<file path="config.mk">
export PLATFORM = asap7
export DESIGN_NAME = dac_spi_tx
export DESIGN_NICKNAME = d
export VERILOG_FILES = /design/src/rtl/dac_spi_tx.sv
export SDC_FILE = /design/constraint.sdc
export NUM_CORES = 1
export LEC_CHECK = 0
export ABC_AREA = 1
export BUFFER_PORTS_ARGS = -buffer_cell BUFx3_ASAP7_75t_R
export CAP_MARGIN = 20
export CELL_PAD_IN_SITES_DETAIL_PLACEMENT = 1
export CELL_PAD_IN_SITES_GLOBAL_PLACEMENT = 1
export CORE_MARGIN = 1
export CORE_UTILIZATION = 40
export CORNER = TC
export DETAILED_ROUTE_END_ITERATION = 10
export PLACE_DENSITY_LB_ADDON = 0.1
export SLEW_MARGIN = 20
export SYNTH_ARGS = -nofsm -noshare
export SYNTH_HDL_FRONTEND = slang
export SYNTH_SLANG_ARGS = --single-unit
</file>
<file path="constraint.sdc">
# times in ps, capacitances in fF
create_clock -name clk -period 360 [get_ports clk]
set_input_delay 18 -clock clk [delete_from_list [all_inputs] [get_ports clk]]
set_output_delay 18 -clock clk [all_outputs]
set_load 5 [all_outputs]
</file>
<file path="src/rtl/dac_spi_tx.sv">
// SPI mode-0 transmitter for a 24-bit DAC frame {CMD, sample}.
// Frame: LEAD, 24 SCLK bits, TRAIL, then a CS-high GAP before idle.
module dac_spi_tx #(
  parameter int unsigned CLK_DIV = 2,
  parameter logic [7:0]  CMD     = 8'h30
) (
  input  logic        clk,
  input  logic        rst_n,
  input  logic [16:0] data_in,
  input  logic        data_valid,
  output logic        busy,
  output logic        frame_done,
  output logic        sclk,
  output logic        mosi,
  output logic        cs_n,
  output logic [7:0]  drop_cnt
);

  typedef enum logic [2:0] {
    IDLE,
    LEAD,
    SHIFT,
    TRAIL,
    GAP
  } state_e;

  localparam logic [7:0] DIV_LAST = 8'(CLK_DIV - 1);

  state_e      state_q;
  logic [7:0]  div_q;
  logic [4:0]  bit_q;
  logic [23:0] shreg_q;
  logic        busy_q;
  logic        done_q;
  logic        sclk_q;
  logic        mosi_q;
  logic        cs_n_q;
  logic [7:0]  drop_q;

  logic        div_last;
  logic [23:0] word_d;

  assign div_last = (div_q == DIV_LAST);
  assign word_d   = {CMD, data_in[16] ? 16'hFFFF : data_in[15:0]};

  always_ff @(posedge clk or negedge rst_n) begin
    if (!rst_n) begin
      state_q <= IDLE;
      div_q   <= '0;
      bit_q   <= '0;
      shreg_q <= '0;
      busy_q  <= 1'b0;
      done_q  <= 1'b0;
      sclk_q  <= 1'b0;
      mosi_q  <= 1'b0;
      cs_n_q  <= 1'b1;
      drop_q  <= '0;
    end else begin
      done_q <= 1'b0;
      if (data_valid && busy_q && drop_q != 8'hFF)
        drop_q <= drop_q + 8'd1;
      case (state_q)
        IDLE: begin
          if (data_valid) begin
            state_q <= LEAD;
            busy_q  <= 1'b1;
            cs_n_q  <= 1'b0;
            shreg_q <= word_d;
            mosi_q  <= word_d[23];
            div_q   <= '0;
          end
        end
        LEAD: begin
          if (div_last) begin
            div_q   <= '0;
            bit_q   <= '0;
            state_q <= SHIFT;
          end else begin
            div_q <= div_q + 8'd1;
          end
        end
        SHIFT: begin
          if (div_last) begin
            div_q <= '0;
            if (!sclk_q) begin
              sclk_q <= 1'b1;
            end else begin
              sclk_q <= 1'b0;
              // next bit is launched only on the falling edge
              if (bit_q == 5'd23) begin
                state_q <= TRAIL;
                mosi_q  <= 1'b0;
              end else begin
                bit_q   <= bit_q + 5'd1;
                shreg_q <= {shreg_q[22:0], 1'b0};
                mosi_q  <= shreg_q[22];
              end
            end
          end else begin
            div_q <= div_q + 8'd1;
          end
        end
        TRAIL: begin
          if (div_last) begin
            div_q   <= '0;
            cs_n_q  <= 1'b1;
            state_q <= GAP;
          end else begin
            div_q <= div_q + 8'd1;
          end
        end
        GAP: begin
          if (div_last) begin
            div_q   <= '0;
            busy_q  <= 1'b0;
            done_q  <= 1'b1;
            state_q <= IDLE;
          end else begin
            div_q <= div_q + 8'd1;
          end
        end
        default: state_q <= IDLE;
      endcase
    end
  end

  assign busy       = busy_q;
  assign frame_done = done_q;
  assign sclk       = sclk_q;
  assign mosi       = mosi_q;
  assign cs_n       = cs_n_q;
  assign drop_cnt   = drop_q;

endmodule

</file>
; Yosys cells after proc, flatten, opt, wreduce, memory -nomap -nowiden
; Cells that the tools add are included.
[word_totals]
elab_cells = 80
output_inout_bits = 13
ramBits = 0
rom_bits = 0
register_bits = 52
input_bits = 20
memories = 0
latchBits = 0
[op_classes]
n_bitwise = 0
n_mul = 0
n_mux = 35
div_mod_pow = 0
n_addsub = 3
n_lt_le_gt_ge = 0
n_shift = 0
n_eq_ne = 15
reduce_logical = 17
[ops]
columns = op, count
row1 = $mux 23, 4
row2 = $pmux 23 s2, 1
row3 = $mux 3, 7
row4 = $mux 5, 4
row5 = $add 8x1->8 const B, 2
row6 = $mux 16, 1
row7 = $mux 8, 2
row8 = $ne 2x2->1 const B, 8
row9 = $pmux 8 s2, 1
row10 = $pmux 3 s5, 1
row11 = $mux 1, 10
row12 = $pmux 5 s2, 1
row13 = $reduce_and 5->1, 2
row14 = $reduce_bool 2->1, 5
row15 = $eq 8x1->1 const B, 1
row16 = $ne 8x8->1 const B, 1
row17 = $reduce_and 7->1, 1
row18 = $eq 3x2->1 const B, 2
row19 = $pmux 1 s2, 3
row20 = $reduce_and 3->1, 2
row21 = $add 5x1->5 const B, 1
row22 = $eq 5x5->1 const B, 1
row23 = $reduce_and 2->1, 2
row24 = $reduce_and 4->1, 1
row25 = 5 further kinds, 6

; Depth between registers and ports, before layout
; Gate-level depths: netlist of run 1.
[depth]
ltp_word = 5
mapped_depth = 9
ltp_nobuf = 9

; Least setup slack after synthesis of run 1
; OpenSTA, ideal clock, no wires.
[synth_path]
path_kind = reg2reg
from = reg state_q[2]
to = reg shreg_q[10]
t_arrival_ps = 278.7
setup_slack_ps = 59.7
setup_time_ps = 21.6
path_stages_with_launch = 9
n_path_buf = 1
period_less_slack_ps = 300.3
t_required_ps = 338.4
cell_sequence = DFFASRHQNx1 -> NAND2x2 -> NOR3x1 -> NOR2x2 -> NAND2x2 -> NOR2x2 -> BUFx12f -> AOI21x1 -> NOR2x2
[synth_via]
elab_chain_cells = 3
word_cells_on_any_way = 9
classes_between = eq/ne (5) / mux (1) / reduce/logical (3)
[synth_lines]
columns = element, line_no
row1 = from (decl), 29  ; state_e state_q;
row2 = from (signal assigned), 48  ; state_q <= IDLE;
row3 = from (signal assigned), 65  ; state_q <= LEAD;
row4 = from (signal assigned), 77  ; state_q <= SHIFT;
row5 = $eq 3x2->1 or $logic_not 3->1 (tied branches), 62  ; case (state_q)
row6 = $ne 2x2->1 (no line) or $reduce_bool 2->1 (tied branches), n/a
row7 = $reduce_and 5->1 (no line), n/a
row8 = to (signal assigned), 68  ; shreg_q <= word_d;
row9 = to (signal assigned), 95  ; shreg_q <= {shreg_q[22:0], 1'b0};
row10 = to (decl), 32  ; logic [23:0] shreg_q;
; Several ways; a longest one is shown, not always the timed one.
; A chain may end at the register's enable or synchronous reset.

; Worst setup path in the final report of run 1
[layout_path]
from = reg state_q[2]
to = reg shreg_q[11]
; The elaborated chain is that of the path after synthesis.

==> results of run 1 <==
==> what timing repair did <==
item / in CTS / in global routing
resized for setup: 0 / 0
hold buffers: 17 / 0
hold endpoints to repair: 66 / 0
==> layout by cell type, fill, tap and decap left out, drive strengths merged <==
master	n
TIEHI	52
OR3	11
AND2	12
OAI22	1
OR4	2
NOR3	19
AND4	2
NOR2	41
NAND2	29
AOI211	1
INV	62
AO32	1
AO21	10
XOR2	5
BUF	62
DFFASRHQN	52
AND3	6
AOI21	26
OAI21	53
NAND3	4
OA21	6
==> tightest hold or removal path: cells and delay by family <==
family / cells / cell delay [ps]
AND/OR/NAND/NOR: 2 / 23
AO/OA/AOI/OAI: 2 / 23
buffers and inverters: 1 / 14
==> cell families (layout without fill, tap and decap cells) <==
group | count (synthesis) | in the layout | share of synthesized area (%)
AOI/OAI and AO/OA | 98 | 98 | 22.48
xor gates and xnor gates | 5 | 5 | 1.619
buffers and inverters | 75 | 124 | 8.417
DFF | 52 | 52 | 39.79
other | 1 | 52 | 0.08829
and+or+nand+nor | 126 | 126 | 27.60
==> final timing paths <==
path	from	to	slack [ps]	cells after the start
worst max-delay path	state_q[2]	shreg_q[11]	25	6
worst min-delay path	data_in[1]	shreg_q[1]	0.4	5
worst max register to register	state_q[2]	shreg_q[11]	25	6
worst min register to register	shreg_q[22]	mosi	54	1
max in group asynchronous	rst_n	shreg_q[5]	282	4
min in group asynchronous	rst_n	bit_q[2]	2	3
==> through the flow <==
step | instance area (um2) | std cells | power (mW) | hold WS, ps
2_1_floorplan | 51.77 | 408 | 0.2127 | -8.668
3_3_place_gp | 56.13 | 512 | 0.2403 | 51.29
3_5_place_dp | 56.13 | 512 | 0.2413 | 50.67
4_1_cts | 58.23 | 537 | 0.3388 | 0.3197
5_1_grt | 58.23 | 537 | 0.3474 | 1.518
6_report | 58.23 | 537 | 0.3349 | 0.3796
==> layer usage <==
layer  GRT usage [%]  vias up  part of all wire (%)
M3             13.58       82                    51
M7                 0        -                     0
M2             15.12     1799                    42
M1                 -     1290                     -
M6                 0        0                     0
M4             2.011       13                   5.4
M5             1.584        0                   1.7
==> final cells by class <==
class | instances | area share [%]
timing repair buffer | 55 | 8.137
sequential | 52 | 33.85
clock inverter | 1 | 0.1252
multi-input combinational | 229 | 43.99
clock buffer | 7 | 1.352
inverter | 61 | 4.632
tap | 80 | 4.006
tie | 52 | 3.906
==> power by group through the flow <==
stage / Sequential, mW / Clock [mW] / Combinational (mW)
floorplan: 0.142 / 0 / 0.0707
global placement: 0.143 / 0 / 0.0969
detailed placement: 0.144 / 0 / 0.0974
CTS: 0.140 / 0.0982 / 0.101
global route: 0.141 / 0.102 / 0.105
finish: 0.140 / 0.0953 / 0.0999
==> state kept, by name (all words and copies together) (netlist names) <==
name,cells
div_q,8
bit_q,5
state_q,3
frame_done,1
sclk,1
cs_n,1
drop_cnt,8
busy,1
mosi,1
shreg_q,23
==> impl_metrics.toml, run 1 <==
[clock_tree]
clock-sinks = 52
cts.path.max_buffers = 2
insertion_delay_ps = 61
clkSlewWorstSetupHoldPaths_ps = 30
ctsRootBufferMaster = "BUFx4_ASAP7_75t_R"
clock_tree.htree_level_count = 2
cts-buffers-inserted = 5
cts_post_setup_buffers_inserted = 0
cts_tree = "built"

[power]
powerDensity_nw_per_um2 = 5751
vdd.ir_drop.worst_uv = 4164
cellLeakagePower_nw = 45.53
clockPowerShare_pct = 28.5
seq_power_share_pct = 41.7
int_pwr_mw = 0.2135
switching_power_mw = 0.1213
power_frac_comb_pct = 29.8
power_switching_share_pct = 36.23

[timing]
max_clock_freq_mhz = 2987
layout_worst_path_cycle_share_pct = 93.01
rsz0062_at_grt = "false"
setup_viol_count_final = 0
worst_slew_pin_tran_ps = 174.3
setup-tns-final_ps = 0
fin_skew_ps = 5.322
final_period_minus_worst_setup_slack_ps = 334.8
slew_headroom_pct = 45.54
finalMaxSlewViolations = 0
timing_hold_violations_final = 0
fin_ws_ps = 25.16

[cells_and_area]
layout.area.seq_um2 = 19.71
fillCellCount = 839
layout-drive-gt1-share_pct = 23.19
multi_input_comb_area_um2 = 25.62
postLayoutCoreUtil_pct = 48.71
layout-area-overhead-vs-synth_pct = 17.54
nNetsFinal = 476
insertedDiodeCount = 0

[drt]
tritonroute_pass_1_iters = 4
detail_route.vias_per_cell = 5.929
number_of_violations_reported_at_the_end_of_detailed_routing_iteration_0 = 39
num_vias = 3184
totalWireLength_um = 887
drt-m2-wl_um = 369
drt_drc_violations_left = 0
detail-route-antenna-nets = 0
wl_m4_um = 48
wl_per_cell_um = 1.652
wl_m3_um = 453

[synthesis]
synthesis.area_per_instance_um2 = 0.1388
postSynthCellCount = 357
synth_warnings = 1
yosys.cell_count.top_type = "INVx1_ASAP7_75t_R"
yosys.area.top_type_share_pct = 39.79
synth.lib_cells_used.distinct = 28
ys_ff_latch = 52
seq_area_frac_synth_pct = 39.79
ys_top_cells_by_count = "59 x INVx1_ASAP7_75t_R, 53 x OAI21x1_ASAP7_75t_R, 52 x DFFASRHQNx1_ASAP7_75t_R"
yosys.area.top_type = "DFFASRHQNx1_ASAP7_75t_R"
dominantRegCellSynth = "DFFASRHQNx1_ASAP7_75t_R"
syn-cell-area_um2 = 49.54
synthArstFlopShare_pct = 100.0
synth_area_leaders = "DFFASRHQNx1_ASAP7_75t_R 40%, OAI21x1_ASAP7_75t_R 12%, NOR3x1_ASAP7_75t_R 6.2%, AOI21x1_ASAP7_75t_R 6.1%, INVx1_ASAP7_75t_R 5.2%"

[global_routing]
first_global_vias = 3245
global_route.overflow_total = 0
grt_use_total_pct = 6.636
grt_pass1_wl_um = 1529
grt_start_max_net_pins = 48

[worst_setup_path]
critical_path.cell_chain = "NAND2x2, NOR2x2, AND3x1, INVx2, AOI21x1, NOR2x2"
cpMaxStageDelayCell = "DFFASRHQNx1_ASAP7_75t_R"
critPathRequiredTime_ps = 406
setup.worst_path.class = "reg -> reg"
setup.worst_path.start_class = "flop"
critPathMostFrequentCell = "NOR2x2_ASAP7_75t_R"
arrival_ps = 381
critical_path_peak_fanout = 16
cp.buffers_inverters = 1
cpPeakStageDelay_ps = 87
timing.critical_path.to_type = "flop"
family_with_the_most_delay_on_the_worst_path = "simple AND/OR/NAND/NOR gates"

[placed_design]
hpwl_um = 655.6
place.gp.congestion = 0.5504
place.port_buffers = 32
pre_cts_ws_ps = 21.89

[floorplan]
die-height_um = 13.13
initial_core_util_pct = 41.44
floorplan.core_area_um2 = 119.6
top_level_ports = 33
die_width_um = 13.13
row_count = 40
fp.dieArea_um2 = 172.4

[hold_path]
worstHoldPathType = "in -> reg"

[job]
cap_violations = 0

[outcome]
outcome = "finished clean"
Power figures use the tool's default switching activity.
==> run 2: changes to the inputs <==
--- a/config.mk
+++ b/config.mk
@@ -10,6 +10,7 @@
 export CAP_MARGIN = 20
 export CELL_PAD_IN_SITES_DETAIL_PLACEMENT = 1
 export CELL_PAD_IN_SITES_GLOBAL_PLACEMENT = 1
+export CORE_ASPECT_RATIO = 2
 export CORE_MARGIN = 1
 export CORE_UTILIZATION = 40
 export CORNER = TC
==> impl_metrics.toml, run 2 (synthesis results as in run 1) <==
[worst_setup_path]
timing.critical_path.to_type = "flop"
critPathRequiredTime_ps = 401
setup.worst_path.start_class = "flop"
arrival_ps = 353
family_with_the_most_delay_on_the_worst_path = "simple AND/OR/NAND/NOR gates"
critical_path.cell_chain = "NAND2x2, NOR3x1, NOR2x2, NAND2x2, NOR2x2, NAND2x1, AOI21x1"
cpMaxStageDelayCell = "DFFASRHQNx1_ASAP7_75t_R"
cpPeakStageDelay_ps = 74
cp.buffers_inverters = 0
setup.worst_path.class = "reg -> reg"
critical_path_peak_fanout = 17

[global_routing]
global_route.overflow_total = 0
grt_start_max_net_pins = 43
grt_use_total_pct = 6.799
grt_pass1_wl_um = 1550
first_global_vias = 3432

[clock_tree]
cts-buffers-inserted = 5
clkSlewWorstSetupHoldPaths_ps = 32
cts_resized = 0
insertion_delay_ps = 61
clock_tree.htree_level_count = 2
cts.path.max_buffers = 2
cts_tree = "built"
clock-sinks = 52
ctsRootBufferMaster = "BUFx4_ASAP7_75t_R"

[drt]
number_of_violations_reported_at_the_end_of_detailed_routing_iteration_0 = 17
wl_m4_um = 32
detail_route.vias_per_cell = 5.575
totalWireLength_um = 927
wl_per_cell_um = 1.609
drt-m2-wl_um = 306
detail-route-antenna-nets = 0
drt_drc_violations_left = 0
wl_m3_um = 559
num_vias = 3211
tritonroute_pass_1_iters = 4

[timing]
layout_worst_path_cycle_share_pct = 86.65
max_clock_freq_mhz = 3206
final_period_minus_worst_setup_slack_ps = 311.9
finalMaxSlewViolations = 0
setup_viol_count_final = 0
rsz0062_at_grt = "false"
slew_headroom_pct = 53.03
fin_skew_ps = 5.629
worst_slew_pin_tran_ps = 150.3
hold_ws_ps = 1.563
timing_hold_violations_final = 0
setup-tns-final_ps = 0

[placed_design]
placed_area_um2 = 57.33
place.gp.congestion = 0.5125
place.detailed.instances = 549
place.port_buffers = 32
hpwl_um = 704.6

[cells_and_area]
final_area_um2 = 59.44
insertedDiodeCount = 0
layoutNonFillerInstCount = 576
layout-area-overhead-vs-synth_pct = 19.98
layout-drive-gt1-share_pct = 24.03
postLayoutCoreUtil_pct = 49.33
largest_reg_flops = 23
regMostFlops = "shreg_q"
top_library_cells_by_usage_in_the_layout_fill_and_taps_aside = "59 x INVx1_ASAP7_75t_R, 53 x OAI21x1_ASAP7_75t_R, 52 x DFFASRHQNx1_ASAP7_75t_R, 52 x TIEHIx1_ASAP7_75t_R, 39 x BUFx3_ASAP7_75t_R"
final_common_cell = "INVx1_ASAP7_75t_R"
nNetsFinal = 481

[floorplan]
floorplan.core_area_um2 = 120.5
top_level_ports = 33
initial_core_util_pct = 41.11
row_count = 57
die-height_um = 17.74
fp.dieArea_um2 = 175.1
die_width_um = 9.869

[power]
powerDensity_nw_per_um2 = 5503
cellLeakagePower_nw = 45.86
vdd.ir_drop.worst_uv = 2205

[outcome]
outcome = "finished clean"

[hold_path]
worstHoldPathType = "in -> reg"

[job]
cap_violations = 0
-- run 2: changes by cell type in the layout (fill, tap and decap cells not counted), sizes merged --
cell,previous run,this run
INV,62,64
BUF,62,65
-- run 2: layout make-up --
class,instances,area (um2)
Fill cell,855,61.06
Multi-Input combinational cell,229,25.62
Sequential cell,52,19.71
Timing Repair Buffer,60,5.088
Tap cell,114,3.324
Inverter,61,2.697
Tie cell,52,2.274
Clock buffer,5,0.5103
Clock inverter,3,0.2187
-- run 2: metal layers --
layer | vias to the layer above | track usage [%] | share of wire, %
M6 | 0 | 0 | 0
M2 | 1822 | 11.92 | 33
M4 | 20 | 1.340 | 3.5
M3 | 69 | 16.89 | 60
M5 | 0 | 2.233 | 3.1
M7 | - | 0 | 0
M1 | 1300 | - | -
-- run 2: path summary, 6_finish.rpt --
check,from,endpoint,slack [ps],cells after the start
setup / recovery,state_q[2],shreg_q[20],48,7
hold / removal,data_in[14],shreg_q[14],2,5
setup reg to reg,state_q[2],shreg_q[20],48,7
hold reg to reg,shreg_q[22],mosi,50,1
max in group asynchronous,rst_n,shreg_q[22],276,4
min in group asynchronous,rst_n,drop_cnt[4],4,3
-- run 2: worst min-delay path, cell delays in order --
cell and delay [ps]:
BUFx3_ASAP7_75t_R 14, OAI21x1_ASAP7_75t_R 11, OAI21x1_ASAP7_75t_R 10, NOR3x1_ASAP7_75t_R 16
NOR2x2_ASAP7_75t_R 9
-- run 2: power breakdown --
| group | total, mW | switching [mW] | internal (mW) |
|---|---|---|---|
| sequential | 0.139 | 0.0116 | 0.128 |
| clock | 0.0867 | 0.0577 | 0.0289 |
| combinational | 0.101 | 0.0560 | 0.0450 |
| total | 0.327 | 0.125 | 0.202 |
-- run 2: timing repair --
| item | 4_1_cts | 5_1_grt |
|---|---|---|
| hold buffers | 19 | 0 |
| endpoints found under the hold margin | 68 | 0 |
| setup buffers | 0 | 0 |
-- run 2: metrics by stage --
stage | power, mW | setup slack, ps
after global placement | 0.2408 | 55.99
after floorplan | 0.2127 | 59.69
after detailed placement | 0.2423 | 47.48
after CTS | 0.3312 | 47.76
final | 0.3271 | 48.06
after global routing | 0.3393 | 36.31
==> run 3: changes to the inputs <==
--- a/config.mk
+++ b/config.mk
@@ -7,12 +7,11 @@
 export LEC_CHECK = 0
 export ABC_AREA = 1
 export BUFFER_PORTS_ARGS = -buffer_cell BUFx3_ASAP7_75t_R
-export CAP_MARGIN = 20
 export CELL_PAD_IN_SITES_DETAIL_PLACEMENT = 1
 export CELL_PAD_IN_SITES_GLOBAL_PLACEMENT = 1
 export CORE_ASPECT_RATIO = 2
 export CORE_MARGIN = 1
-export CORE_UTILIZATION = 40
+export CORE_UTILIZATION = 49
 export CORNER = TC
 export DETAILED_ROUTE_END_ITERATION = 10
 export PLACE_DENSITY_LB_ADDON = 0.1
==> impl_metrics.toml, run 3 (synthesis results as in run 1) <==
[cells_and_area]
nNetsFinal = 479
fillCellCount = 777
final_common_cell = "INVx1_ASAP7_75t_R"
regMostFlops = "shreg_q"
top_library_cells_by_usage_in_the_layout_fill_and_taps_aside = "59 x INVx1_ASAP7_75t_R, 53 x OAI21x1_ASAP7_75t_R, 52 x DFFASRHQNx1_ASAP7_75t_R, 52 x TIEHIx1_ASAP7_75t_R, 38 x BUFx3_ASAP7_75t_R"
insertedDiodeCount = 0
layoutNonFillerInstCount = 564
largest_reg_flops = 23
layout-drive-gt1-share_pct = 23.70
layout-area-overhead-vs-synth_pct = 19.51
final_area_um2 = 59.21

[worst_setup_path]
critPathRequiredTime_ps = 403
cpPeakStageDelay_ps = 75
cp-startpoint = "state_q[0]"
critical_path.cell_chain = "BUFx3, AND2x2, NAND2x2, BUFx6f, OAI21x1, OAI21x1, NOR3x1, NOR2x2"
timing.critical_path.to_type = "flop"
critPathMostFrequentCell = "OAI21x1_ASAP7_75t_R"
setup.worst_path.class = "reg -> reg"
cp.buffers_inverters = 2
cpMaxStageDelayCell = "DFFASRHQNx1_ASAP7_75t_R"
arrival_ps = 356
family_with_the_most_delay_on_the_worst_path = "simple AND/OR/NAND/NOR gates"
worstReg2RegStart = "state_q[0]"
setup.worst_path.start_class = "flop"
critical_path_peak_fanout = 24

[placed_design]
hpwl_um = 690
placed_area_um2 = 56.80
place.detailed.instances = 537
place.gp.congestion = 0.5316
place.port_buffers = 32

[drt]
drt_drc_violations_left = 0
number_of_violations_reported_at_the_end_of_detailed_routing_iteration_0 = 49
num_vias = 3280
detail_route.vias_per_cell = 5.816
wl_per_cell_um = 1.637
tritonroute_pass_1_iters = 2
totalWireLength_um = 923
detail-route-antenna-nets = 0

[clock_tree]
cts_tree = "built"
clkSlewWorstSetupHoldPaths_ps = 30
cts-buffers-inserted = 5
cts_resized = 0
cts.path.max_buffers = 2
clock-sinks = 52
cts_post_setup_buffers_inserted = 0
clock_tree.htree_level_count = 2
insertion_delay_ps = 59
ctsRootBufferMaster = "BUFx4_ASAP7_75t_R"

[floorplan]
die-height_um = 16.22
row_count = 52
top_level_ports = 33
initial_core_util_pct = 49.88
fp.dieArea_um2 = 147.8
die_width_um = 9.110
floorplan.core_area_um2 = 99.32

[power]
cellLeakagePower_nw = 45.75
powerDensity_nw_per_um2 = 5894
vdd.ir_drop.worst_uv = 2692

[timing]
setup_viol_count_final = 0
timing_hold_violations_final = 0
setup-tns-final_ps = 0
slew_headroom_pct = 61.93
finalMaxSlewViolations = 0
final_period_minus_worst_setup_slack_ps = 313.8
rsz0062_at_grt = "false"
hold_ws_ps = 1.186
fin_skew_ps = 3.848
layout_worst_path_cycle_share_pct = 87.18
worst_slew_pin_tran_ps = 121.8
max_clock_freq_mhz = 3186

[job]
cap_violations = 0

[hold_path]
hp-start = "data_in[3]"
worstHoldPathType = "in -> reg"

[global_routing]
grt_use_total_pct = 8.426
global_route.overflow_total = 0
grt_start_max_net_pins = 38
first_global_vias = 3391
grt_pass1_wl_um = 1576

[outcome]
outcome = "finished clean"
run 3: cell count changes in the layout (fill, tap and decap cells not counted), sizes merged:
cell and change:
INV -2
run 3: metal layers:
| metal | up-vias | GRT usage (%) | part of all wire, % | routed length, um |
|---|---|---|---|---|
| M7 | - | 0 | 0 | 0 |
| M6 | 0 | 0 | 0 | 0 |
| M5 | 0 | 2.040 | 2.2 | 20 |
| M4 | 17 | 2.031 | 4.8 | 44 |
| M3 | 88 | 20.73 | 62 | 568 |
| M2 | 1879 | 15.24 | 31 | 289 |
| M1 | 1296 | - | - | - |
run 3: metrics by stage:
stage          power (mW)  setup WS (ps)  util, %
3_5_place_dp       0.2423          46.63    57.19
5_1_grt            0.3609          35.09    59.62
6_report           0.3490          46.15    59.62
4_1_cts            0.3519          47.59    59.54
3_3_place_gp       0.2403          50.30    57.19
2_1_floorplan      0.2127          59.69        -
run 3: worst register-to-register path, stage by stage, from the launching register on:
cell,delay (ps)
DFFASRHQNx1_ASAP7_75t_R,75
BUFx3_ASAP7_75t_R,32
AND2x2_ASAP7_75t_R,27
NAND2x2_ASAP7_75t_R,37
BUFx6f_ASAP7_75t_R,48
OAI21x1_ASAP7_75t_R,29
OAI21x1_ASAP7_75t_R,12
NOR3x1_ASAP7_75t_R,23
NOR2x2_ASAP7_75t_R,13
run 3: final timing paths:
| path | end | slack, ps | depth (start not counted) |
|---|---|---|---|
| worst min register to register | mosi | 54 | 1 |
| max in group asynchronous | shreg_q[10] | 267 | 4 |
| worst min-delay path | shreg_q[3] | 1 | 5 |
| worst max register to register | shreg_q[13] | 46 | 8 |
| min in group asynchronous | busy | 4 | 3 |
| worst max-delay path | shreg_q[13] | 46 | 8 |
run 3: cell type report:
type | count | area [um2] | share of cell area, %
sequential | 52 | 19.71 | 33.29
tie | 52 | 2.274 | 3.841
multi-input combinational | 229 | 25.62 | 43.27
timing repair buffer | 58 | 4.855 | 8.200
clock buffer | 7 | 0.9185 | 1.551
tap | 104 | 3.033 | 5.122
clock inverter | 1 | 0.1021 | 0.1724
inverter | 61 | 2.697 | 4.556
run 3: report_power, final:
part	total [mW]	switching, mW	internal, mW
Clock	0.107	0.0570	0.0504
Combinational	0.102	0.0569	0.0450
Sequential	0.140	0.0117	0.128
Total	0.349	0.126	0.223
run 3: what timing repair did:
| item | 4_1_cts | 5_1_grt |
|---|---|---|
| endpoints found under the hold margin | 67 | 1 |
| hold buffers | 18 | 1 |
| endpoints found under the setup margin | 0 | 0 |
